[config.mk]
export PLATFORM = ihp-sg13g2
export DESIGN_NAME = reg_bank_param
export DESIGN_NICKNAME = d
export VERILOG_FILES = /design/src/rtl/reg_bank_param.sv
export SDC_FILE = /design/constraint.sdc
export NUM_CORES = 1
export LEC_CHECK = 0
export CAP_MARGIN = 20
export CORE_MARGIN = 24
export CORE_UTILIZATION = 30
export DETAILED_ROUTE_END_ITERATION = 10
export DONT_BUFFER_PORTS = 1
export HOLD_SLACK_MARGIN = 0.08
export PLACE_DENSITY = 0.42
export SKIP_LAST_GASP = 1
export SLEW_MARGIN = 20
export SYNTH_ARGS = -nofsm -noshare
export SYNTH_HDL_FRONTEND = slang
export SYNTH_SLANG_ARGS = --single-unit
[constraint.sdc]
create_clock -name clk -period 3.85 [get_ports clk]
set_input_delay 1.155 -clock clk [delete_from_list [all_inputs] [get_ports clk]]
set_output_delay 1.155 -clock clk [all_outputs]
set_load 0.005 [all_outputs]
[src/rtl/reg_bank_param.sv]
// Parametrised register bank: byte-enabled write port, clear-all, write-first registered read
// port and a flat parallel view of every register. Out-of-range addresses are flagged, never aliased.
module reg_bank_param #(
   parameter int unsigned       NUM_REGS  = 16,
   parameter int unsigned       DATA_W    = 32,
   parameter int unsigned       ADDR_W    = 4,
   parameter logic [DATA_W-1:0] RESET_VAL = '0
) (
   input  logic                         clk,
   input  logic                         reset,
   input  logic                         write_en,
   input  logic [ADDR_W-1:0]            add_line,
   input  logic [DATA_W-1:0]            data_in,
   input  logic [DATA_W/8-1:0]          byte_en,
   input  logic                         clear,
   input  logic                         rd_en,
   input  logic [ADDR_W-1:0]            rd_addr,
   output logic [DATA_W-1:0]            rd_data,
   output logic                         rd_valid,
   output logic                         wr_err,
   output logic                         rd_err,
   output logic [NUM_REGS*DATA_W-1:0]   data_out
);

   localparam int unsigned NB = DATA_W / 8;

   generate
      if (DATA_W == 0 || (DATA_W % 8) != 0) begin : g_bad_data_w
         $fatal(1, "reg_bank_param: DATA_W must be a non-zero multiple of 8");
      end
      if (NUM_REGS < 2 || NUM_REGS > 256) begin : g_bad_num_regs
         $fatal(1, "reg_bank_param: NUM_REGS must be in 2..256");
      end
      if (ADDR_W < $clog2(NUM_REGS)) begin : g_bad_addr_w
         $fatal(1, "reg_bank_param: ADDR_W too narrow for NUM_REGS");
      end
   endgenerate

   // One extra bit so NUM_REGS == 2**ADDR_W still fits in the bound.
   localparam logic [ADDR_W:0] NUM_REGS_A = (ADDR_W+1)'(NUM_REGS);

   logic [DATA_W-1:0] regs_q [NUM_REGS];
   logic [DATA_W-1:0] regs_d [NUM_REGS];
   logic [DATA_W-1:0] rd_data_q, rd_data_d;
   logic              rd_valid_q, rd_err_q, wr_err_q;
   logic              wr_hit, rd_hit;

   assign wr_hit = ({1'b0, add_line} < NUM_REGS_A);
   assign rd_hit = ({1'b0, rd_addr}  < NUM_REGS_A);

   always_comb begin
      for (int i = 0; i < NUM_REGS; i++) begin
         regs_d[i] = regs_q[i];
         if (clear) begin
            regs_d[i] = RESET_VAL;
         end else if (write_en && wr_hit && add_line == ADDR_W'(i)) begin
            for (int k = 0; k < NB; k++) begin
               if (byte_en[k]) regs_d[i][8*k +: 8] = data_in[8*k +: 8];
            end
         end
      end
   end

   // Reading the next-state array gives write-first behaviour; out-of-range matches nothing and reads 0.
   always_comb begin
      rd_data_d = '0;
      for (int i = 0; i < NUM_REGS; i++) begin
         if (rd_addr == ADDR_W'(i)) rd_data_d = regs_d[i];
      end
   end

   always_ff @(posedge clk) begin
      if (reset) begin
         for (int i = 0; i < NUM_REGS; i++) regs_q[i] <= RESET_VAL;
         rd_data_q  <= '0;
         rd_valid_q <= 1'b0;
         rd_err_q   <= 1'b0;
         wr_err_q   <= 1'b0;
      end else begin
         for (int i = 0; i < NUM_REGS; i++) regs_q[i] <= regs_d[i];
         if (rd_en) rd_data_q <= rd_data_d;
         rd_valid_q <= rd_en;
         rd_err_q   <= rd_en && !rd_hit;
         wr_err_q   <= write_en && !wr_hit;
      end
   end

   assign rd_data  = rd_data_q;
   assign rd_valid = rd_valid_q;
   assign rd_err   = rd_err_q;
   assign wr_err   = wr_err_q;

   generate
      for (genvar g = 0; g < NUM_REGS; g++) begin : g_flat
         assign data_out[g*DATA_W +: DATA_W] = regs_q[g];
      end
   endgenerate

endmodule

# Word-level counts from Yosys, hierarchy flattened
# Memory sizes are Yosys's and may differ from the RTL's.
# Cells that the tools add are included.
[totals]
ff_bits = 33
ram_bits = 512
output_inout_bits = 547
n_memories = 1
[op_classes]
eq_ne = 30
n_mux = 131
bitwise = 16
reduce_logical = 18
[memory_table]
columns = ["name", "words", "word_bits", "read_ports", "rd_clocked_by_memory_dff", "write_ports", "line", "source"]
rows = [
  ["regs_q", 16, 32, 16, 0, 16, "42", "logic [DATA_W-1:0] regs_q [NUM_REGS];"],
]
[op_table]
columns = ["cell", "count"]
rows = [
  ["$mux 32", 64],
  ["$mux 8", 64],
  ["$eq 4x4->1 const B", 16],
  ["$eq 4x3->1 const B", 8],
  ["$eq 4x2->1 const B", 4],
  ["$logic_and 1x1->1", 16],
  ["$or 1x1->1", 16],
  ["$eq 4x1->1 const B", 2],
  ["$logic_not 4->1", 2],
  ["$mux 1", 3],
]

# Logic depth before layout (Yosys ltp)
# Gate-level depths: netlist of run 1.
[logic_depth]
word_depth = 20
depth_mapped = 12
mapped_depth_nobuf = 7

# Least setup slack after synthesis of run 1
# OpenSTA, ideal clock, no wires.
[synth_timing]
kind = "input port to flip-flop"
startpoint = "in add_line[3]"
endpoint = "reg rd_data_q[27] (netlist: rd_data[27])"
setup_ns = 0.121
arrival_ns = 2.336
t_required_ns = 3.729
setup_slack_ns = 1.392
stages = 12
path_buffers = 5
cell_sequence = "buf_8 > buf_16 > nand2b_1 > buf_4 > buf_16 > nor3_1 > buf_2 > mux2_1 > a22oi_1 > nand4_1 > nor4_2 > nor2_1"
[synth_between]
elab_chain_cells = 20
elab_cells_between_ends = 80
cone_classes = "15 x eq/ne; 48 x mux; 17 x reduce/logical"
[synth_lines]
columns = ["item", "line", "source"]
rows = [
  ["from (decl)", "12", "input logic [ADDR_W-1:0] add_line,"],
  ["$logic_not 4->1", "56", "end else if (write_en && wr_hit && add_line == ADDR_W'(i)) begin"],
  ["$logic_and 1x1->1", "56", ""],
  ["$mux 32", "56", ""],
  ["$mux 32", "54", "if (clear) begin"],
  ["$mux 32 (15 in series)", "68", "if (rd_addr == ADDR_W'(i)) rd_data_d = regs_d[i];"],
  ["$mux 32 (*)", "68", ""],
  ["to (signal assigned)", "81", "if (rd_en) rd_data_q <= rd_data_d;"],
  ["to (decl)", "44", "logic [DATA_W-1:0] rd_data_q, rd_data_d;"],
]
# Every way passes the cells marked *; elsewhere a longest branch is shown, timed or not.
# A chain may end at the register's enable or synchronous reset.

# Worst setup path in the final report of run 1
[layout_timing]
startpoint = "in add_line[1]"
endpoint = "reg rd_data_q[0] (netlist: rd_data[0])"
# Same word-level chain as after synthesis.

==> results of run 1 <==
## power breakdown
group          switching [W]  internal (W)  total [W]
clock                0.00198       0.00370    0.00568
sequential         0.0000297       0.00771    0.00774
combinational       0.000335     0.0000936   0.000428
## sequential cells by signal, indices dropped and copies added, names as in the netlist
signal	cells
rd_valid	1
rd_data	32
regs_q	512
## synth_stat cells, drive strengths merged
cell	instances	share of area [%]
o21ai	99	1.6
nand2b	20	0.33
mux2	206	6.7
nand2	605	8.0
xnor2	1	0.026
and4	28	0.73
nand4	68	1.3
nor3	54	1.0
a21oi	285	4.7
nor2	190	2.6
nand3	330	5.4
a21o	9	0.21
inv	12	0.12
and3	8	0.18
tiehi	1	0.013
a22oi	195	3.8
a221oi	16	0.42
nand3b	4	0.092
nor2b	236	3.9
or2	8	0.13
buf	438	8.5
xor2	1	0.026
dfrbpq	545	48
or4	3	0.079
and2	59	0.97
nor4	34	0.83
or3	2	0.046
tielo	1	0.013
## cell type report
class | instances | share of cell area [%]
flip-flops and latches | 545 | 43.1
multi-input cells | 2461 | 38.6
clock buffers | 98 | 7.17
tie cells | 547 | 6.41
repair buffers | 372 | 4.52
inverters | 12 | 0.105
diodes | 11 | 0.0966
clock inverters | 1 | 0.00879
## through the flow
step                utilization [%]  cells  total power (W)  hold slack (ns)
finish                         33.8   4047           0.0138            0.335
detailed placement             31.3   3937          0.00821            0.343
CTS                            33.7   4036           0.0138            0.351
global placement               31.3   3937          0.00821            0.336
floorplan                         -   4003          0.00815            0.289
global route                   33.8   4047           0.0141            0.369
## logic make-up (layout without fill, tap and decap cells)
| group | Yosys count | in the layout |
|---|---|---|
| DFF | 545 | 545 |
| buffers and inverters | 450 | 483 |
| xor gates and xnor gates | 2 | 2 |
| and+or+nand+nor | 1649 | 1649 |
| other | 2 | 558 |
| muxes | 206 | 206 |
| AOI/OAI and AO/OA | 604 | 604 |
## placed cells by master, fill, tap and decap left out
cell type,n
o21ai_1,99
nand2_2,11
nor2b_2,2
tielo,2
inv_1,13
buf_4,5
nor2_2,13
nor3_2,12
a21oi_1,285
or3_1,2
xor2_1,1
nand3_1,330
nor4_1,26
buf_16,98
tiehi,545
nand2b_1,20
nor3_1,42
or4_1,3
and4_1,28
nor2b_1,234
buf_1,338
nor4_2,8
nor2_1,177
buf_8,1
and2_1,59
nand2_1,594
nand4_1,68
nand3b_1,4
a22oi_1,195
a221oi_1,16
and3_1,8
mux2_1,206
or2_1,8
xnor2_1,1
a21o_1,9
buf_2,28
antennanp,11
dfrbpq_1,545
## critical path: stages
cell and delay [ns]:
nand2b_1 0.24, buf_1 0.23, buf_2 0.19, nor3_1 0.45, nor2_1 0.27, a22oi_1 0.27, o21ai_1 0.15, nor4_2 0.24
a21oi_1 0.10
## metal layers
layer / global-route usage [%] / vias up / share of wire (%)
Metal2: 30.3 / 14300 / 47
Metal4: 0.328 / 41 / 4.1
Metal3: 23.1 / 1068 / 48
Metal5: 0.102 / - / 0.30
Metal1: - / 13000 / -
## path summary, 6_finish.rpt
kind,startpoint,to,slack (ns)
setup reg to reg,regs_q[1][13],rd_data[13],2.53
hold reg to reg,regs_q[1][247],regs_q[1][247],0.33
hold / removal,regs_q[1][247],regs_q[1][247],0.33
setup / recovery,add_line[1],rd_data[0],0.77
==> metrics.md, run 1 <==
| Metric | Value |
|---|---|
| Filler instances | `12200` |
| Total routed wirelength | `241 mm` |
| Max transition margin | `65.4%` |
| # H-tree levels | `4` |
| Cell variety after synth | `37` |
| Max Clock Freq | `325 MHz` |
| Row count | `113` |
| Initial drt markers | `2309` |
| Area of the multi-input gates | `23900 µm²` |
| CTS Buf Count | `86` |
| Hold Path Class | `flop to flop` |
| Reg2Reg Depth | `5` |
| DP Wirelength | `194 mm` |
| DR WL Metal4 | `9.78 mm` |
| Largest net degree at the start of global routing | `57` |
| Average cell area after synthesis | `16.0 µm²` |
| Via count | `28400` |
| Core area | `183000 µm²` |
| Min Tclk post-route | `3.08 ns` |
| NumNets Final | `4074` |
| Vias per cell | `7.01` |
| RSZ-0062 raised after global routing | `no` |
| Register cell area after layout | `26700 µm²` |
| XOR/XNOR Fraction of Synth Area | `0.0524%` |
| Share of cells above drive strength 1 | `4.41%` |
| WP data required | `4.08 ns` |
| Setup TNS | `0 ns` |
| Largest family of logic cells by synthesized area | `simple AND/OR/NAND/NOR gates` |
| DIE WIDTH | `478 µm` |
| Post-synthesis compound-gate area fraction | `10.7%` |
| Max-fanout violation count | `1` |
| Crit share post-route | `79.9%` |
| MaxCap Viol Count | `0` |
| Failing checks | `fanout limit` |
| Pwr dens | `223 nW/µm²` |
| Tap cells | `0` |
| Buffers added on ports | `0` |
| Hold depth | `2` |
| Pre-CTS setup slack | `0.420 ns` |
| All-layer global routing usage | `13.3%` |
| Warnings from Yosys | `1` |
| Final worst slack | `0.775 ns` |
| Post-DP Area | `57400 µm²` |
| LEAKAGE | `7790 nW` |
| CTS root buf | `buf_16` |
| Final instance area | `62000 µm²` |
| Syn Inst Count | `3458` |
| Top Ports | `596` |
| TritonCTS clock tree | `done` |
| Clock slew at reported path FFs | `0.03 ns` |
| Hold buffers post-CTS | `0` |
| Yosys reg bits | `545` |
| Crit Path Class | `input pin to flop` |
| Routed Antenna Nets | `0` |
| Worst Setup Start Kind | `input pin` |
| Worst-case clock buffer depth | `3` |
| GRT overflow | `0` |
| Final GP Congestion | `0.546` |
| Latest clock arrival within the worst-skew pair | `0.36 ns` |
| Peak VDD IR | `8.72 mV` |
| Crit end category | `flop` |
| DR DRC count | `0` |
| Clock Skew | `0.0118 ns` |
| Die height | `478 µm` |
| Setup violators final | `0` |
| Vias in the first global route | `27900` |
| Area delta synth->final | `11.8%` |
| CTS sink cnt | `545` |
| Simple-gate area share of the yosys netlist | `25.6%` |
| Post-CTS resize count | `0` |
| Post-CTS setup buffer count | `0` |
| Worst-Margin Slew | `0.867 ns` |
| Fin. Hold Viols | `0` |
| CP Max Fanout | `9` |
| Starting density of the core | `30.2%` |
| Pins Over Slew Limit | `0` |
| Cell Area, Synth | `55400 µm²` |
| Sequential fraction of the synthesis area | `48.2%` |
| DR WL Metal3 | `117 mm` |
| Critical Path AT | `3.30 ns` |
| Initial antenna violation count | `1` |
| Status | `complete, but fails checks` |
| Mux contribution to synthesized area | `6.75%` |
| Die Area | `228000 µm²` |
| DRT Pass-1 Iters | `5` |
| First-pass GRT wire length | `313 mm` |
| Avg WL per Cell | `59.6 µm` |
| Metal2 WL | `114 mm` |
(Power assumes the default switching activity.)
==> inputs of run 2 (changes only) <==
- ABC_AREA: default -> 1
- PLACE_DENSITY: 0.42 -> 0.44
- clock period: 3.85 -> 2.8 ns (I/O delays scaled with it)
==> run 2 against run 1 <==
  * The flow still finishes with violations (fanout limit)
  * Largest power group unchanged
  * Via count rose by 15%
  * Synthesized area up 7.0%
  * Register-to-register slack worse by 1.2 ns
  * Final area increased by 11%
  * Flip-flop and latch count is the same
  * Critical path depth increased by 5
  * Total power increased by 40%
==> metrics.md, run 2 <==
| Metric | Value |
|---|---|
| Status | `complete, but fails checks (unchanged)` |
| Failing checks | `fanout limit (unchanged)` |
| DP Wirelength | `216 mm (was 194 mm)` |
| CP cell instances | `inv_2, nand3_1, nor2_2, buf_1, nand2_1, buf_1, nand2_1, nand2_1, nand3_1, nand2_1, nor2_1, nand3_1, nor2_1, nor2_1 (was nand2b_1, buf_1, buf_2, nor3_1, nor2_1, a22oi_1, o21ai_1, nor4_2, a21oi_1)` |
| Largest net degree at the start of global routing | `276 (was 57)` |
| Critical Path Most Common Cell | `nand2_1` |
| Min Tclk post-route | `2.55 ns` |
| Fin. Hold Viols | `0 (unchanged)` |
| Overall power | `0.0193 W (was 0.0138 W)` |
| Initial antenna violation count | `1 (unchanged)` |
| Post-CTS resize count | `0 (unchanged)` |
| NumNets Final | `5188 (was 4074)` |
| Buffers added on ports | `0 (unchanged)` |
| Sw Ratio | `17.8% (was 16.9%)` |
| Starting density of the core | `30.4% (was 30.2%)` |
| Largest family of logic cells by synthesized area | `simple AND/OR/NAND/NOR gates (unchanged)` |
| Routed Antenna Nets | `0 (unchanged)` |
| Peak VDD IR | `7.26 mV (was 8.72 mV)` |
| DIE WIDTH | `493 µm (was 478 µm)` |
| Clock power frac | `40.6% (was 41.0%)` |
| Biggest register | `regs_q (unchanged)` |
| # H-tree levels | `4 (unchanged)` |
| Final core occ | `35.4% (was 33.8%)` |
| Hold buffers post-CTS | `0 (unchanged)` |
| Crit Path Class | `input pin to flop (unchanged)` |
| Max-fanout violation count | `1 (unchanged)` |
| Metal2 WL | `109 mm (was 114 mm)` |
| Via count | `32500 (was 28400)` |
| CTS Buf Count | `86 (unchanged)` |
| Vias per cell | `6.32 (was 7.01)` |
| Top Ports | `596 (unchanged)` |
| Yosys reg bits | `545 (unchanged)` |
| Cell Area, Synth | `59300 µm² (was 55400 µm²)` |
| Worst-Margin Slew | `0.535 ns (was 0.867 ns)` |
| Pre-CTS setup slack | `-0.156 ns (was 0.420 ns)` |
| Reg2reg setup slack | `1.38 ns (was 2.53 ns)` |
| Simple-gate area share of the yosys netlist | `42.0% (was 25.6%)` |
| Slowest stage delay, CP | `0.30 ns (was 0.45 ns)` |
| Area delta synth->final | `16.3% (was 11.8%)` |
| GRT overflow | `0 (unchanged)` |
| Int Power | `0.0159 W (was 0.0115 W)` |
| Pins Over Slew Limit | `0 (unchanged)` |
| Sequential fraction of the synthesis area | `45.0% (was 48.2%)` |
| Max transition margin | `78.7% (was 65.4%)` |
| CP Max Fanout | `6 (was 9)` |
| Avg WL per Cell | `50.5 µm (was 59.6 µm)` |
| MaxCap Viol Count | `0 (unchanged)` |
| Pwr dens | `281 nW/µm² (was 223 nW/µm²)` |
| WP data required | `3.04 ns (was 4.08 ns)` |
| TritonCTS clock tree | `done (unchanged)` |
| Diodes inserted | `0 (was 11)` |
| DRT Pass-1 Iters | `7 (was 5)` |
| Net Switching | `0.00344 W (was 0.00234 W)` |
| Combinational Power Share | `4.3% (was 3.1%)` |
| Core area | `195000 µm² (was 183000 µm²)` |
| Final worst slack | `0.250 ns (was 0.775 ns)` |
| Initial drt markers | `2311 (was 2309)` |
| Vias in the first global route | `32200 (was 27900)` |
| Flop pwr share | `55.1% (was 55.9%)` |
| Post-CTS setup buffer count | `0 (unchanged)` |
| Synth top cells by count | `nand2_1 (930), nand3_1 (571), dfrbpq_1 (545), nor2_1 (523), inv_1 (266) (was nand2_1 (594), dfrbpq_1 (545), nand3_1 (330), a21oi_1 (285), nor2b_1 (234))` |
| Synth top area share | `45.0% (was 48.2%)` |
| Mux contribution to synthesized area | `0% (was 6.75%)` |
| DR WL Metal3 | `142 mm (was 117 mm)` |
| Largest cells by area after synthesis | `dfrbpq_1 (45%), nand2_1 (11%), nand3_1 (8.7%), nor2_1 (6.4%), and3_1 (5.2%) (was dfrbpq_1 (48%), nand2_1 (7.8%), mux2_1 (6.7%), nand3_1 (5.4%), a21oi_1 (4.7%))` |
| RSZ-0062 raised after global routing | `no (unchanged)` |
| Clock slew at reported path FFs | `0.03 ns (about the same)` |
| LEAKAGE | `8070 nW (was 7790 nW)` |
| Hold Path Class | `flop to flop (unchanged)` |
| First-pass GRT wire length | `337 mm (was 313 mm)` |
| Die Area | `243000 µm² (was 228000 µm²)` |
| DR DRC count | `0 (unchanged)` |
| Hold depth | `2 (unchanged)` |
| Most common cell in the netlist | `nand2_1 (unchanged)` |
| Share of cells above drive strength 1 | `7.83% (was 4.41%)` |
| Die height | `493 µm (was 478 µm)` |
| Reg2Reg Depth | `9 (was 5)` |
| Synth area leader | `dfrbpq_1 (unchanged)` |
| Total routed wirelength | `260 mm (was 241 mm)` |
| CTS sink cnt | `545 (unchanged)` |
| Main synth FF type | `dfrbpq_1 (unchanged)` |
| Worst-case clock buffer depth | `3 (unchanged)` |
| CTS root buf | `buf_16 (unchanged)` |
| Critical Path AT | `2.79 ns (was 3.30 ns)` |
| Final GP Congestion | `0.549 (was 0.546)` |
| FF-to-FF End | `rd_data[23] (was rd_data[13])` |
| Critical Path End | `rd_data[31] (was rd_data[0])` |
| XOR/XNOR Fraction of Synth Area | `0% (was 0.0524%)` |
| Crit-path slowest cell | `nand3_1 (was nor3_1)` |
| Cell variety after synth | `31 (was 37)` |
| All-layer global routing usage | `13.5% (was 13.3%)` |
| Most frequent cells in the layout | `nand2_1 (930), nand3_1 (571), dfrbpq_1 (545), tiehi (545), nor2_1 (523) (was nand2_1 (594), dfrbpq_1 (545), tiehi (545), buf_1 (338), nand3_1 (330))` |
| DR WL Metal4 | `8.54 mm (was 9.78 mm)` |
| Warnings from Yosys | `1 (unchanged)` |
| Syn Inst Count | `4334 (was 3458)` |
| Post-synthesis compound-gate area fraction | `3.40% (was 10.7%)` |
| Clock Skew | `0.0117 ns (was 0.0118 ns)` |
| Crit path launch | `add_line[1] (unchanged)` |
| Average cell area after synthesis | `13.7 µm² (was 16.0 µm²)` |
| Row count | `116 (was 113)` |
| Crit end category | `flop (unchanged)` |
| R2R Path Start | `regs_q[0][183] (was regs_q[1][13])` |
| Setup violators final | `0 (unchanged)` |
| Tap cells | `0 (unchanged)` |
| Worst Setup Start Kind | `input pin (unchanged)` |
| Max reg flops | `512 (unchanged)` |
| Crit share post-route | `91.1%` |
| Latest clock arrival within the worst-skew pair | `0.36 ns (about the same)` |
| Max Clock Freq | `392 MHz` |
| Most common cell after layout, fill and taps aside | `nand2_1 (unchanged)` |
-- run 2: cell types whose count changed in the layout (fill, tap and decap cells not counted), sizes merged, moves of 47 or more --
cell,before,now
nand2b,20,156
nor2,190,564
nor2b,236,79
a21oi,285,141
buf,470,669
and3,8,241
a22oi,195,0
nand4,68,212
nand2,605,966
and2,59,12
inv,13,295
mux2,206,0
nand3,330,571
-- run 2: worst min-delay path by stage --
stage                         startpoint        endpoint  slack (ns)
final                        rd_data[20]     rd_data[20]        0.36
after detailed placement  regs_q[0][121]  regs_q[0][121]        0.37
after CTS                    rd_data[18]     rd_data[18]        0.38
after global routing         rd_data[18]     rd_data[18]        0.40
after global placement       rd_data[18]     rd_data[18]        0.37
after floorplan               rd_data[2]      rd_data[2]        0.31
-- run 2: area by class of cell --
type                            count  area [µm²]
Inverter                          294        1710
Fill cell                       13100      126000
Timing Repair Buffer              571        5190
Tie cell                          547        3970
Sequential cell                   545       26700
Clock inverter                      1        5.44
Clock buffer                       98        4450
Multi-Input combinational cell   3094       26900
-- run 2: metrics by stage --
step,hold slack [ns],std cells,setup TNS [ns],area (µm²)
floorplan,0.313,4879,0,63300
global placement,0.369,5051,-0.142,64500
detailed placement,0.371,5051,-0.156,64500
CTS,0.379,5150,0,68900
global route,0.395,5150,0,68900
finish,0.364,5150,0,68900
-- run 2: critical path: cells and delay by family --
| family | cells | cell delay, ns |
|---|---|---|
| simple gates | 11 | 1.52 |
| buf+inv | 3 | 0.44 |
-- run 2: cell families (layout without fill, tap and decap cells) --
| logic type | count (synthesis) | count (layout) |
|---|---|---|
| compound gates | 221 | 221 |
| buf+inv | 693 | 964 |
| flops | 545 | 545 |
| other cells | 2 | 547 |
| simple gates | 2873 | 2873 |
-- run 2: routing by layer --
layer	vias to the layer above	global-route usage, %	part of all wire [%]
Metal3	1057	26.6	54
Metal4	43	0.216	3.3
Metal1	15700	-	-
Metal2	15800	26.7	42
Metal5	-	0.164	0.48
-- run 2: power by group through the flow --
stage / combinational [W] / clock [W] / sequential, W
after floorplan: 0.000559 / 0 / 0.0107
after global placement: 0.000796 / 0 / 0.0108
after detailed placement: 0.000792 / 0 / 0.0108
after CTS: 0.000794 / 0.00785 / 0.0107
after global routing: 0.000891 / 0.00816 / 0.0107
final: 0.000825 / 0.00786 / 0.0107
==> inputs of run 3 (changes only) <==
- CORE_MARGIN: 24 -> default
==> run 3 against run 2 <==
  * The flow still finishes with violations (fanout limit)
  * Clock skew grew 0.0060 ns
  * Cell count decreased by 0.43%
  * Final area down 0.67%
  * Global-route usage increased by 0.63 points
  * First-iteration DRC count grew 1.7%
  * Wire length decreased by 1.2%
  * Critical path type unchanged
==> metrics.md, run 3 (same netlist as run 2, synthesis figures left out) <==
| Metric | Value |
|---|---|
| Avg WL per Cell | `50.2 µm (was 50.5 µm)` |
| Post-CTS resize count | `0 (unchanged)` |
| Crit-path slowest cell | `nand4_1 (was nand3_1)` |
| Top Ports | `596 (unchanged)` |
| Pre-CTS setup slack | `-0.148 ns (was -0.156 ns)` |
| Max transition margin | `73.4% (was 78.7%)` |
| Most frequent cells in the layout | `nand2_1 (930), nand3_1 (571), dfrbpq_1 (545), tiehi (545), nor2_1 (523) (unchanged)` |
| Sw Ratio | `17.9% (was 17.8%)` |
| Status | `complete, but fails checks (unchanged)` |
| Top Usage Layer GRT | `Metal3 (was Metal2)` |
| Routed Antenna Nets | `0 (unchanged)` |
| RSZ-0062 raised after global routing | `no (unchanged)` |
| Clock slew at reported path FFs | `0.03 ns (about the same)` |
| Worst-Margin Slew | `0.666 ns (was 0.535 ns)` |
| Hold Path Class | `flop to flop (unchanged)` |
| Vias in the first global route | `32200 (about the same)` |
| First-pass GRT wire length | `334 mm (was 337 mm)` |
| Final worst slack | `0.187 ns (was 0.250 ns)` |
| Die Area | `230000 µm² (was 243000 µm²)` |
| Hold_ws | `0.374 ns (was 0.364 ns)` |
| Register cell area after layout | `26700 µm² (unchanged)` |
| Core area | `196000 µm² (was 195000 µm²)` |
| CTS sink cnt | `545 (unchanged)` |
| Crit Path Class | `input pin to flop (unchanged)` |
| Hold buffers post-CTS | `0 (unchanged)` |
| DR DRC count | `0 (unchanged)` |
| Min Tclk post-route | `2.61 ns (was 2.55 ns)` |
| Share of cells above drive strength 1 | `7.14% (was 7.83%)` |
| Initial drt markers | `2350 (was 2311)` |
| LEAKAGE | `8180 nW (was 8070 nW)` |
| DP Wirelength | `213 mm (was 216 mm)` |
| Failing checks | `fanout limit (unchanged)` |
| Most common cell after layout, fill and taps aside | `nand2_1 (unchanged)` |
| Net Switching | `0.00346 W (was 0.00344 W)` |
| Biggest register | `regs_q (unchanged)` |
| Worst Setup Start Kind | `input pin (unchanged)` |
| Max reg flops | `512 (unchanged)` |
| CTS root buf | `buf_16 (unchanged)` |
| Largest net degree at the start of global routing | `276 (unchanged)` |
| Int Power | `0.0159 W (about the same)` |
| Post-DP Area | `64000 µm² (was 64500 µm²)` |
| Clock power frac | `40.8% (was 40.6%)` |
| Post-CTS setup buffer count | `0 (unchanged)` |
| Max Clock Freq | `383 MHz (was 392 MHz)` |
| Metal4 Use GR | `0.577% (was 0.216%)` |
| Flop pwr share | `55.1% (about the same)` |
| # H-tree levels | `4 (unchanged)` |
| GRT Metal3 Usage | `27.9% (was 26.6%)` |
| DR WL Metal3 | `140 mm (was 142 mm)` |
| Combinational Power Share | `4.1% (was 4.3%)` |
| Final instance area | `68500 µm² (was 68900 µm²)` |
| Pins Over Slew Limit | `0 (unchanged)` |
| Critical Path Most Common Cell | `buf_1 (was nand2_1)` |
| CP Max Fanout | `8 (was 6)` |
| Reg2reg setup slack | `1.53 ns (was 1.38 ns)` |
| Vias per cell | `6.32 (about the same)` |
| Metal2 WL | `106 mm (was 109 mm)` |
| DRT Pass-1 Iters | `5 (was 7)` |
| WP data required | `3.03 ns (was 3.04 ns)` |
| Final GP Congestion | `0.548 (was 0.549)` |
| Crit share post-route | `93.3% (was 91.1%)` |
| Tap cells | `0 (unchanged)` |
| MaxCap Viol Count | `0 (unchanged)` |
| Overall power | `0.0194 W (was 0.0193 W)` |
| NumNets Final | `5166 (was 5188)` |
| DIE WIDTH | `480 µm (was 493 µm)` |
| Total routed wirelength | `257 mm (was 260 mm)` |
| Starting density of the core | `30.2% (was 30.4%)` |
| Crit end category | `flop (unchanged)` |
| Diodes inserted | `0 (unchanged)` |
| Metal2 usage | `27.3% (was 26.7%)` |
| DR WL Metal4 | `9.50 mm (was 8.54 mm)` |
| Peak VDD IR | `10.9 mV (was 7.26 mV)` |
| Latest clock arrival within the worst-skew pair | `0.36 ns (about the same)` |
| Row count | `117 (was 116)` |
| GRT overflow | `0 (unchanged)` |
| Worst-case clock buffer depth | `3 (unchanged)` |
| CTS Buf Count | `86 (unchanged)` |
| Filler instances | `13200 (was 13100)` |
| Via count | `32400 (was 32500)` |
| TritonCTS clock tree | `done (unchanged)` |
| Slowest stage delay, CP | `0.32 ns (was 0.30 ns)` |
| Area of the multi-input gates | `26900 µm² (unchanged)` |
| Buffers added on ports | `0 (unchanged)` |
| Area delta synth->final | `15.5% (was 16.3%)` |
| Die height | `480 µm (was 493 µm)` |
| CP cell instances | `inv_1, nor2_2, buf_1, buf_1, buf_1, nand3_1, buf_1, buf_1, nand2_1, nand4_1, nand2_1, nor2_1, nand3_1, nor2b_1, nor2_1 (was inv_2, nand3_1, nor2_2, buf_1, nand2_1, buf_1, nand2_1, nand2_1, nand3_1, nand2_1, nor2_1, nand3_1, nor2_1, nor2_1)` |
| Clock Skew | `0.0177 ns (was 0.0117 ns)` |
| Pwr dens | `283 nW/µm² (was 281 nW/µm²)` |
| Fin. Hold Viols | `0 (unchanged)` |
| Initial antenna violation count | `1 (unchanged)` |
| All-layer global routing usage | `14.1% (was 13.5%)` |
| Setup violators final | `0 (unchanged)` |
| Critical Path AT | `2.84 ns (was 2.79 ns)` |
| Max-fanout violation count | `1 (unchanged)` |
==> run 3: path summary, 6_finish.rpt <==
path / startpoint / endpoint / depth (start not counted)
setup / recovery: add_line[3] / rd_data[10] / 15
hold / removal: regs_q[0][127] / regs_q[0][127] / 2
setup reg to reg: regs_q[1][30] / rd_data[30] / 8
hold reg to reg: regs_q[0][127] / regs_q[0][127] / 2
==> run 3: through the flow <==
stage	std cells	TNS, ns	util [%]
4_1_cts	5128	0	34.9
3_5_place_dp	5029	-0.235	32.6
6_report	5128	0	34.9
5_1_grt	5128	0	34.9
2_1_floorplan	4879	0	-
3_3_place_gp	5029	-0.210	32.6
==> run 3: power by group through the flow <==
stage | logic [W] | registers, W | clock network, W
after floorplan | 0.000559 | 0.0107 | 0
after global placement | 0.000771 | 0.0108 | 0
after global routing | 0.000867 | 0.0107 | 0.00817
after CTS | 0.000769 | 0.0107 | 0.00785
final | 0.000800 | 0.0107 | 0.00789
after detailed placement | 0.000766 | 0.0108 | 0
==> run 3: cell type report <==
class | count | area share (%)
multi-input combinational | 3094 | 39.3
sequential | 545 | 39.0
timing repair buffer | 549 | 6.91
clock buffer | 98 | 6.49
tie | 547 | 5.80
inverter | 294 | 2.50
clock inverter | 1 | 0.00795
==> run 3: layer usage <==
metal	up-vias	part of all wire, %
Metal1	15600	-
Metal2	15800	41
Metal4	47	3.7
Metal5	-	0.71
Metal3	936	54
==> run 3: critical path, delay by kind of cell <==
kind	cells	cell delay [ns]
buffers and inverters	6	1.00
and+or+nand+nor	9	0.99
